<file path="src/rtl/mux_sel_arbiter_if.sv">
// Bundle between the four requesting units, the shared resource and the arbiter.
// Handshake: a requester holds req[i] high for as long as it wants the resource. It owns the
// resource in every cycle where grant[i]=1. done is a one-cycle pulse from the resource that
// ends the current ownership. done is ignored while nothing is granted.
interface mux_sel_arbiter_if;
    logic [3:0] req;
    logic       done;
    logic [3:0] grant;
    logic [1:0] sel;
    logic       busy;
    logic       timeout_err;

    modport master (output req, done, input grant, sel, busy, timeout_err);
    modport slave  (input req, done, output grant, sel, busy, timeout_err);
endinterface

</file>
<file path="src/rtl/mux_sel_arbiter.sv">
// Round-robin arbiter for four requesters sharing one mux_4x1 path. A watchdog releases a
// grant that is held too long, and the next owner is granted on the same edge as the release.
module mux_sel_arbiter #(
    parameter int TIMEOUT = 16,
    parameter int CNT_W   = 5
) (
    input  logic              clk,
    input  logic              reset_n,
    mux_sel_arbiter_if.slave  bus,
    output logic [0:0]        state_dbg
);

    typedef enum logic {IDLE = 1'b0, BUSY = 1'b1} state_t;

    state_t             state_q, state_d;
    logic [3:0]         grant_q, grant_d;
    logic [1:0]         sel_q, sel_d;
    logic [1:0]         last_q, last_d;
    logic [CNT_W-1:0]   cnt_q, cnt_d;
    logic               terr_q, terr_d;
    logic [2:0]         pick;
    logic               at_limit;
    logic               release_now;

    // The search runs from last+1 around to last itself. A sole requester that was just
    // served can therefore win again.
    function automatic logic [2:0] rr_pick(input logic [3:0] r, input logic [1:0] last);
        logic [2:0] res;
        logic [1:0] idx;
        res = {1'b0, last};
        for (int i = 4; i >= 1; i--) begin
            idx = last + 2'(i);
            if (r[idx]) begin
                res = {1'b1, idx};
            end
        end
        return res;
    endfunction

    assign pick        = rr_pick(bus.req, last_q);
    assign at_limit    = (cnt_q == CNT_W'(TIMEOUT - 1));
    assign release_now = bus.done || !bus.req[sel_q] || at_limit;

    always_comb begin
        state_d = state_q;
        grant_d = grant_q;
        sel_d   = sel_q;
        last_d  = last_q;
        cnt_d   = cnt_q;
        terr_d  = 1'b0;
        case (state_q)
            IDLE: begin
                if (pick[2]) begin
                    grant_d = 4'b0001 << pick[1:0];
                    sel_d   = pick[1:0];
                    last_d  = pick[1:0];
                    cnt_d   = '0;
                    state_d = BUSY;
                end
            end
            BUSY: begin
                if (release_now) begin
                    terr_d = at_limit && !bus.done;
                    cnt_d  = '0;
                    if (pick[2]) begin
                        grant_d = 4'b0001 << pick[1:0];
                        sel_d   = pick[1:0];
                        last_d  = pick[1:0];
                    end else begin
                        grant_d = 4'b0000;
                        state_d = IDLE;
                    end
                end else begin
                    cnt_d = cnt_q + CNT_W'(1);
                end
            end
            default: begin
                state_d = IDLE;
                grant_d = 4'b0000;
            end
        endcase
    end

    always_ff @(posedge clk or negedge reset_n) begin
        if (!reset_n) begin
            state_q <= IDLE;
            grant_q <= 4'b0000;
            sel_q   <= 2'b00;
            last_q  <= 2'd3;
            cnt_q   <= '0;
            terr_q  <= 1'b0;
        end else begin
            state_q <= state_d;
            grant_q <= grant_d;
            sel_q   <= sel_d;
            last_q  <= last_d;
            cnt_q   <= cnt_d;
            terr_q  <= terr_d;
        end
    end

    assign bus.grant       = grant_q;
    assign bus.sel         = sel_q;
    assign bus.busy        = |grant_q;
    assign bus.timeout_err = terr_q;
    assign state_dbg       = state_q;

endmodule

</file>
<file path="src/flat_wrapper.sv">
// flat-port wrapper written by rule: the top's interface ports become plain ports
module mux_sel_arbiter_flat 
#(
    parameter int TIMEOUT = 16,
    parameter int CNT_W   = 5
)
  (clk, reset_n, state_dbg, bus_req, bus_done, bus_grant, bus_sel, bus_busy, bus_timeout_err);
  mux_sel_arbiter_if bus_i ();
  input  logic clk;
  input  logic reset_n;
  output logic [0:0] state_dbg;
  input wire logic [$bits(bus_i.req)-1:0] bus_req;
  input wire logic [$bits(bus_i.done)-1:0] bus_done;
  output wire logic [$bits(bus_i.grant)-1:0] bus_grant;
  output wire logic [$bits(bus_i.sel)-1:0] bus_sel;
  output wire logic [$bits(bus_i.busy)-1:0] bus_busy;
  output wire logic [$bits(bus_i.timeout_err)-1:0] bus_timeout_err;
  assign bus_i.req = bus_req;
  assign bus_i.done = bus_done;
  assign bus_grant = bus_i.grant;
  assign bus_sel = bus_i.sel;
  assign bus_busy = bus_i.busy;
  assign bus_timeout_err = bus_i.timeout_err;
  mux_sel_arbiter #(.TIMEOUT(TIMEOUT), .CNT_W(CNT_W)) u_core (.clk(clk), .reset_n(reset_n), .bus(bus_i), .state_dbg(state_dbg));
endmodule
</file>
<file path="config.mk">
export PLATFORM = ihp-sg13g2
export DESIGN_NAME = mux_sel_arbiter_flat
export DESIGN_NICKNAME = d
export VERILOG_FILES = /design/src/rtl/mux_sel_arbiter_if.sv /design/src/rtl/mux_sel_arbiter.sv /design/src/flat_wrapper.sv
export SDC_FILE = /design/constraint.sdc
export NUM_CORES = 1
export LEC_CHECK = 0
export ABC_AREA = 1
export ABC_CLOCK_PERIOD_IN_PS = 900
export BUFFER_PORTS_ARGS = -buffer_cell sg13g2_buf_2
export CAP_MARGIN = 20
export CORE_MARGIN = 20
export CORE_UTILIZATION = 40
export DETAILED_ROUTE_END_ITERATION = 8
export GPL_TIMING_DRIVEN = 1
export PLACE_DENSITY = 0.71
export SLEW_MARGIN = 15
export SYNTH_ARGS = -nofsm -noshare
export SYNTH_HDL_FRONTEND = slang
export SYNTH_SLANG_ARGS = --single-unit
</file>
<file path="constraint.sdc">
create_clock -name clk -period 0.9 [get_ports clk]
set_input_delay 0.135 -clock clk [delete_from_list [all_inputs] [get_ports clk]]
set_output_delay 0.135 -clock clk [all_outputs]
set_load 0.005 [all_outputs]
</file>
# Word level (Yosys, flattened, before mapping)
# Index checks and enable logic that the tools add are counted.
[totals] out_inout_bits=9 ff_bits=15 word_cells=59
[op_classes] n_addsub=4 muxes=32 bitwise_logic=1 n_reduce_logical=7 n_lt_le_gt_ge=5 eq_ne=3 shifts=1
[ops] op="2-bit by 3-bit < comparator with 1-bit output (second input constant)" count=5
[ops] op="3-bit 2-to-1 mux" count=4
[ops] op="4-bit 2-to-1 mux" count=3
[ops] op="1-bit binary-select mux with 2-bit select" count=5
[ops] op="5-bit 2-to-1 mux" count=2
[ops] op="5-bit one-hot mux with 2 select lines" count=1
[ops] op="1-bit 2-to-1 mux" count=9
[ops] op="2-bit 2-to-1 mux" count=4
[ops] op="2-bit one-hot mux with 2 select lines" count=2
[ops] op="4-bit one-hot mux with 2 select lines" count=1
[ops] op="5-bit by 1-bit adder with 5-bit output (second input constant)" count=1
[ops] op="5-bit by 4-bit == test with 1-bit output (second input constant)" count=1
[ops] op="2-bit adder (second input constant)" count=2
[ops] op="4-bit OR reduction" count=1
[ops] op="1-bit by 2-bit << shifter with 4-bit output (first input constant)" count=1
[ops] op="2-bit by 1-bit adder with 2-bit output (second input constant)" count=1
[ops] op="1-bit zero test" count=2
[ops] op="1-bit logical OR" count=2
[ops] op="2-bit by 1-bit inequality test with 1-bit output (second input constant)" count=1
[ops] op="2-bit inequality test (second input constant)" count=1
[ops] op="1-bit one-hot mux with 2 select lines" count=1
[ops] op="2-bit AND reduction" count=1
[ops] op="1-bit logical AND" count=1
[ops] op="1-bit NOT" count=1

# Logic depth before layout (Yosys ltp)
# Gate-level depths: netlist (run 1).
[logic_depth] depth_word=10 ltp_mapped=10 depth_no_buf=10

# Worst setup path before layout (run 1)
# OpenSTA, ideal clock, no wires.
[synth_timing] path_type="reg2reg" start="register u_core.last_q[0]" end="register u_core.grant_q[2] (netlist: u_core.bus.grant[2])" t_arrival_ps=878 stages_incl_launch_ff=10 required_time_ps=783 slack_ps=-95 path_buffers=1 synth_period_minus_slack_ps=995 cell_sequence="dfrbpq_1 > buf_16 > xor2_1 > nand2_2 > nand2_2 > nand2_2 > nand2_2 > nor2b_2 > nand3_1 > nand2_1"
[synth_between] elab_chain_cells=10 word_cells_on_any_way=22
[synth_rtl] item="from (decl)" line_no="mux_sel_arbiter.sv:18" rtl="logic [1:0] last_q, last_d;"
[synth_rtl] item="from (signal assigned)" line_no="mux_sel_arbiter.sv:96" rtl="last_q <= last_d;"
[synth_rtl] item="2-bit adder" line_no="mux_sel_arbiter.sv:32" rtl="idx = last + 2'(i);"
[synth_rtl] item="1-bit binary-select mux with 2-bit select" line_no="mux_sel_arbiter.sv:33" rtl="if (r[idx]) begin"
[synth_rtl] item="1-bit 2-to-1 mux (not written as such)" line_no="mux_sel_arbiter.sv:33"
[synth_rtl] item="3-bit 2-to-1 mux (2 in a row)" line_no="mux_sel_arbiter.sv:33"
[synth_rtl] item="3-bit 2-to-1 mux *" line_no="mux_sel_arbiter.sv:33"
[synth_rtl] item="1-bit by 2-bit << shifter with 4-bit output" line_no="mux_sel_arbiter.sv:54, mux_sel_arbiter.sv:66"
[synth_rtl] item="4-bit 2-to-1 mux" line_no="mux_sel_arbiter.sv:65" rtl="if (pick[2]) begin"
[synth_rtl] item="4-bit 2-to-1 mux" line_no="mux_sel_arbiter.sv:62" rtl="if (release_now) begin"
[synth_rtl] item="4-bit one-hot mux with 2 select lines" line_no="mux_sel_arbiter.sv:51" rtl="case (state_q)"
[synth_rtl] item="to (signal assigned)" line_no="mux_sel_arbiter.sv:94" rtl="grant_q <= grant_d;"
[synth_rtl] item="to (decl)" line_no="mux_sel_arbiter.sv:16" rtl="logic [3:0] grant_q, grant_d;"
# Mark *: on every way between the ends. The rest lies on a longest branch, timed or not. The select of a mux whose other input is x is not followed.
# A chain may end at the register's enable or synchronous reset.

# Final worst setup path (run 1)
[layout_timing] start="register u_core.last_q[0]" end="register u_core.grant_q[3] (netlist: u_core.bus.grant[3])"
# The elaborated chain is that of the path after synthesis.

==> results of run 1 <==
how the worst max path moves through the flow:
stage / from / endpoint / slack, ns / depth (start not counted)
2_1_floorplan: u_core.last_q[0] / u_core.bus.grant[2] / -0.04 / 9
3_3_place_gp: bus_req[0] / u_core.bus.grant[1] / -0.11 / 10
6_report: u_core.last_q[0] / u_core.bus.grant[3] / -0.19 / 8
4_1_cts: u_core.last_q[0] / u_core.bus.grant[1] / -0.11 / 8
5_1_grt: u_core.last_q[0] / u_core.bus.grant[3] / -0.23 / 9
3_5_place_dp: u_core.cnt_q[0] / u_core.bus.grant[1] / -0.15 / 8
cells by family (layout without fill, tap and decap cells):
group / count (synthesis) / count (layout) / synth area share
and+or+nand+nor: 92 / 92 / 0.4457
AOI/OAI and AO/OA: 6 / 6 / 0.03102
muxes: 1 / 1 / 0.01034
xor gates and xnor gates: 2 / 2 / 0.01655
DFF: 15 / 15 / 0.4188
buffers and inverters: 17 / 86 / 0.07756
worst max-delay path: cells and delay by family, from the launching register on:
kind          cells  cell delay [ns]
xor+xnor          1             0.21
flops             1             0.25
simple gates      7             0.51
synth_stat cells:
master and instances:
xor2_1 1, nor2b_1 1, buf_16 1, dfrbpq_1 15, a21oi_1 2, nor2_2 3
nor2_1 19, and2_1 1, nand2_2 10, nand2b_2 1, inv_2 2, xnor2_1 1
nor2b_2 1, nand2_1 38, or4_1 1, mux2_1 1, o21ai_1 4, nand2b_1 1
nor3_1 3, nand3_1 12, inv_1 14, nor4_2 1
metrics by stage:
stage | setup TNS (ns) | utilization
floorplan | -0.1147 | -
global placement | -0.8024 | 0.5274
detailed placement | -1.104 | 0.5274
CTS | -0.8971 | 0.5753
global route | -1.889 | 0.5940
finish | -1.149 | 0.5940
flip-flops by register name, indices dropped and copies added, names as in the netlist:
name	count
u_core.bus.timeout_err	1
u_core.bus.sel	2
u_core.cnt_q	5
u_core.last_q	2
u_core.state_dbg	1
u_core.bus.grant	4
placed cells by master, fill, tap and decap left out:
master / n
nor2b_2: 1
nand3_1: 12
xor2_1: 1
nand2b_2: 1
nor3_1: 2
or4_1: 1
o21ai_1: 4
nand2b_1: 1
nor4_2: 1
inv_2: 2
xnor2_1: 1
a21oi_1: 1
a21oi_2: 1
buf_2: 25
nand2_1: 30
dfrbpq_2: 4
nor3_2: 1
buf_4: 1
and2_1: 1
inv_4: 1
nor2b_1: 1
inv_1: 14
buf_1: 43
nand2_2: 18
nor2_1: 8
nor2_2: 14
dfrbpq_1: 11
mux2_1: 1
power breakdown:
group,internal (mW),switching (mW)
combinational,0.776,0.911
sequential,1.20,0.121
clock,0.138,0.153
total,2.12,1.19
routing by layer:
| layer | wire length (um) | GRT usage | up-vias | share of wire |
|---|---|---|---|---|
| Metal1 | - | - | 563 | - |
| Metal2 | 2244 | 0.1419 | 439 | 0.62 |
| Metal3 | 1247 | 0.05958 | 27 | 0.35 |
| Metal4 | 111 | 0 | 0 | 0.031 |
| Metal5 | 0 | 0 | - | 0 |
final cells by class:
class	instances	area [sq um]
clock inverters	1	5.443
flip-flops and latches	15	742.1
fillers	231	1615
clock buffers	7	59.88
multi-input cells	101	965.3
inverters	16	96.16
repair buffers	62	493.5
what timing repair did:
item,CTS,global route
setup endpoints to repair,11,13
pin swaps,17,6
resized for setup,15,14
setup buffers,10,4
==> impl_results.md, run 1 <==
- Outcome: complete, but fails checks
- Violated checks: negative setup slack
- First-pass GRT wire length: 5853 um
- Post-Syn Instances: 133
- Largest stage delay, worst path: between 0.2 and 0.3 ns
- Max FO, Critical Path: 8
- Most frequent CP cell: nand2_2
- Syn avg cell area: roughly 13 sq um
- Num ports: 16
- Initial Util: 0.4411
- Setup Slack @ Placement: -0.1484 ns
- H-tree levels: 2
- Max-fanout violation count: 0
- Peak supply drop: ~0.013 V
- FF-to-FF Start: u_core.last_q[0]
- CTS tree: done
- Final setup violation count: 10
- Worst reg2reg path depth: 8
- CTS buffer count: 5
- Fin nets: 208
- Synth top area share: 0.4188
- Yosys cell types: 22
- Routed Antenna Nets: 0
- Yosys reg bits: 15
- Post-Layout Cell Count: 202
- Reg2reg end: u_core.bus.grant[3]
- Worst-Margin Slew: 0.1967 ns
- I/O Buffers: 15
- Vias per inst: 5.094
- Max Cap Viol: 0
- Fin Hold WS: around 0.17 ns
- Die X: 106.2 um
- Leakage: 110.3 nW
- DRC viols: 0
- Tmin final: 1.085 ns
- Design Power: roughly 3.3 mW
- Total global routing track utilization: 0.04762
- Clock Sinks: 15
- Max clock buf depth: 2
- Cell Area, Placed: approximately 2100 sq um
- Synthesized cell area: 1755 sq um
- Drt pass-1 iters: 4
- Crit. End Element: register
- Slack of the worst reg-to-reg path: -0.19 ns
- Setup WS post-layout: -0.1853 ns
- TAP cells: 0
- Rows: 16
- Synth area leaders: dfrbpq_1 42%, nand2_1 16%, nor2_1 7.9%, nand2_2 6.2%, nand3_1 6.2%
- Design Area, Final: between 2000 and 2500 sq um
- Class of the worst hold path: input port to asynchronous set/reset pin
- Startpoint Class: register
- Pin count of the biggest net entering global routing: 9
- Routed len/inst: about 18 um
- Max_slew headroom: 0.9215
- Final wirelength: 3603 um
- # diodes: 0
- Hpwl dp: approximately 2700 um
- Seq/Total Area, Yosys: 0.4188
- Cell taking the most area after synthesis: dfrbpq_1
- Clock-pin slew on the worst setup and hold paths: 0.05 ns
- Core Footprint: 3977 sq um
- Final hold vios: 0
- Max Fclk: approximately 920 MHz
- Fin crit share: 1.206
- RSZ-0062 raised after global routing: true
- DIE AREA: between 10000 and 15000 sq um
- Critical Path RT: 0.97 ns
- WP data arrival: about 1.2 ns
- Fraction of layout cells with a size suffix above 1: 0.3465
- Worst path cell trace: xor2_1 > nand2_2 > nand2_2 > nand2_2 > nand2_2 > nor2b_2 > nand3_1 > nand2_1
- Root buf cell: buf_2
- Number of cells after detailed placement: 181
- Vias: approximately 1000
- Mapped Nets: 140
- Clk_skew: 0.008899 ns
- Initial antenna violation count: 0
- Synth-to-layout area growth: 34.64%
- 1st-iter DRT viols: 93
- Warning count from the yosys run: 1
- Type of the worst setup path: register to register
- Hold-fix buffer count after cts: 0
- Max Slew Vio Count: 0
- Vias in the first global route: 999
- PD cells: 1398 nW/um^2
- Max stage delay cell, worst path: dfrbpq_2
- GPL Wtd Cong: 0.4621
- Worst skew pair latency: approximately 0.18 ns
- Die H: 106.2 um
- Total global routing overflow: 0
No activity file was read; power rests on OpenSTA's default activity.
==> run 2: changes to the inputs <==
GPL_TIMING_DRIVEN = 0   (was 1)
SKIP_CTS_REPAIR_TIMING = 1   (was unset)
==> impl_results.md, run 2 (synthesis gave the netlist of run 1 again) <==
- PD cells: 1511 nW/um^2
- Fin crit share: 1.276
- GPL Wtd Cong: 0.4531
- Clock Sinks: 15
- Fraction of layout cells with a size suffix above 1: 0.3353
- Vias per inst: between 5 and 6
- I/O Buffers: 15
- Type of the worst setup path: register to register
- Worst-Margin Slew: 0.2255 ns
- DIE AREA: 11280 sq um
- Startpoint Class: register
- Final wirelength: 3158 um
- CTS buffer count: 5
- Max_slew headroom: 0.9101
- Class of the worst hold path: input port to register
- Most frequent cells in the layout: 31 x nand2_1, 20 x buf_2, 17 x nand2_2
- Largest register by flop count: u_core.cnt_q
- Max Fclk: 870.7 MHz
- Total global routing overflow: 0
- Worst skew pair latency: 0.18 ns
- Max Slew Vio Count: 0
- Critical Path RT: 0.97 ns
- RSZ-0062 raised after global routing: true
- CTS tree: done
- Commonest non-fill, non-tap cell in the layout: nand2_1
- Pin count of the biggest net entering global routing: 9
- Final setup violation count: 10
- Die X: 106.2 um
- Hold path startpoint: bus_done
- Worst Hold Endpoint: u_core.bus.timeout_err
- Max-fanout violation count: 0
- Routed len/inst: 18.91 um
- Root buf cell: buf_2
- Clk_skew: 0.004488 ns
- Crit. End Element: register
- Hpwl dp: between 2000 and 2500 um
- FF-to-FF Start: u_core.last_q[0]
- 1st-iter DRT viols: 48
- Reg2reg end: u_core.bus.grant[3]
- Synth-to-layout area growth: 21.41%
- Num ports: 16
- Largest stage delay, worst path: ~0.22 ns
- DRC viols: 0
- Max Cap Viol: 0
- Tmin final: 1.148 ns
- Slack of the worst reg-to-reg path: -0.25 ns
- # diodes: 0
- Total global routing track utilization: 0.04139
- Vias in the first global route: 854
- Fin nets: 173
- Most frequent CP cell: nand2_2
- Max FO, Critical Path: 8
- Rows: 16
- Violated checks: negative setup slack
- Core Footprint: 3977 sq um
- Die H: about 110 um
- H-tree levels: 2
- Vias: 882
- Cell depth of the worst hold path: 3
- Max clock buf depth: 2
- Clock-pin slew on the worst setup and hold paths: 0.05 ns
- Max stage delay cell, worst path: dfrbpq_2
- Initial antenna violation count: 0
- Drt pass-1 iters: 4
- Final hold vios: 0
- Routed Antenna Nets: 0
- Setup Slack @ Placement: -0.4037 ns
- Metal2 WL: 2004 um
- Leakage: between 100 and 150 nW
- Metal4 routed WL: 30 um
- Worst reg2reg path depth: 10
- Setup WS post-layout: -0.2485 ns
- WP data arrival: between 1 and 1.5 ns
- Initial Util: 0.4411
- Worst path cell trace: buf_16 > buf_16 > xor2_1 > nand2_2 > nand2_2 > nand2_2 > nand2_2 > nor2b_2 > nand3_1 > nand2_1
- WL Metal3: between 1000 and 1500 um
- Peak supply drop: between 0.01 and 0.015 V
- Max reg flops: 5
- First-pass GRT wire length: 4982 um
- TAP cells: 0
- Fin Hold WS: 0.1429 ns
- Outcome: complete, but fails checks
## run 2: cell count changes in the layout (fill, tap and decap cells not counted), moves of 2 or more
cell and change:
buf_1 -31, nor2_1 +6, nor2_2 -6, buf_2 -5
buf_16 +2, dfrbpq_1 +2, dfrbpq_2 -2
## run 2: worst max-delay path: cells and delay by family, from the launching register on
kind	cells	cell delay (ns)
xor gates and xnor gates	1	0.16
buffers and inverters	2	0.15
DFF	1	0.22
and+or+nand+nor	7	0.51
## run 2: metal layers
metal | track usage | share of wire
Metal2 | 0.1235 | 0.63
Metal3 | 0.05168 | 0.36
Metal4 | 0 | 0.0095
Metal5 | 0 | 0
## run 2: worst max path at each step
stage | startpoint | to | slack [ns] | depth (start not counted)
floorplan | u_core.last_q[0] | u_core.bus.grant[2] | -0.04 | 9
global placement | u_core.bus.sel[0] | u_core.bus.grant[1] | -0.13 | 9
detailed placement | u_core.last_q[0] | u_core.bus.grant[3] | -0.40 | 10
CTS | u_core.last_q[0] | u_core.bus.grant[3] | -0.43 | 10
global route | u_core.last_q[0] | u_core.bus.grant[3] | -0.30 | 10
finish | u_core.last_q[0] | u_core.bus.grant[3] | -0.25 | 10
## run 2: per-stage QoR
step | area, sq um | cells | TNS, ns | util | power (mW)
2_1_floorplan | 1760 | 133 | -0.1147 | - | 2.341
3_3_place_gp | 1896 | 148 | -1.071 | 0.4767 | 2.627
3_5_place_dp | 1918 | 151 | -2.810 | 0.4822 | 2.699
4_1_cts | 1983 | 159 | -3.081 | 0.4986 | 2.983
5_1_grt | 2130 | 167 | -2.302 | 0.5356 | 3.435
6_report | 2130 | 167 | -1.650 | 0.5356 | 3.219
## run 2: area by class of cell
class	instances	area [sq um]
plain buffers	1	45.36
multi-input cells	101	934.4
repair buffers	26	254.0
inverters	16	92.53
fillers	247	1847
clock inverters	1	5.443
flip-flops and latches	15	738.5
clock buffers	7	59.88
## run 2: where the power goes
| group | switching [mW] | internal [mW] |
|---|---|---|
| clock network | 0.148 | 0.138 |
| logic | 0.849 | 0.764 |
| registers | 0.124 | 1.20 |
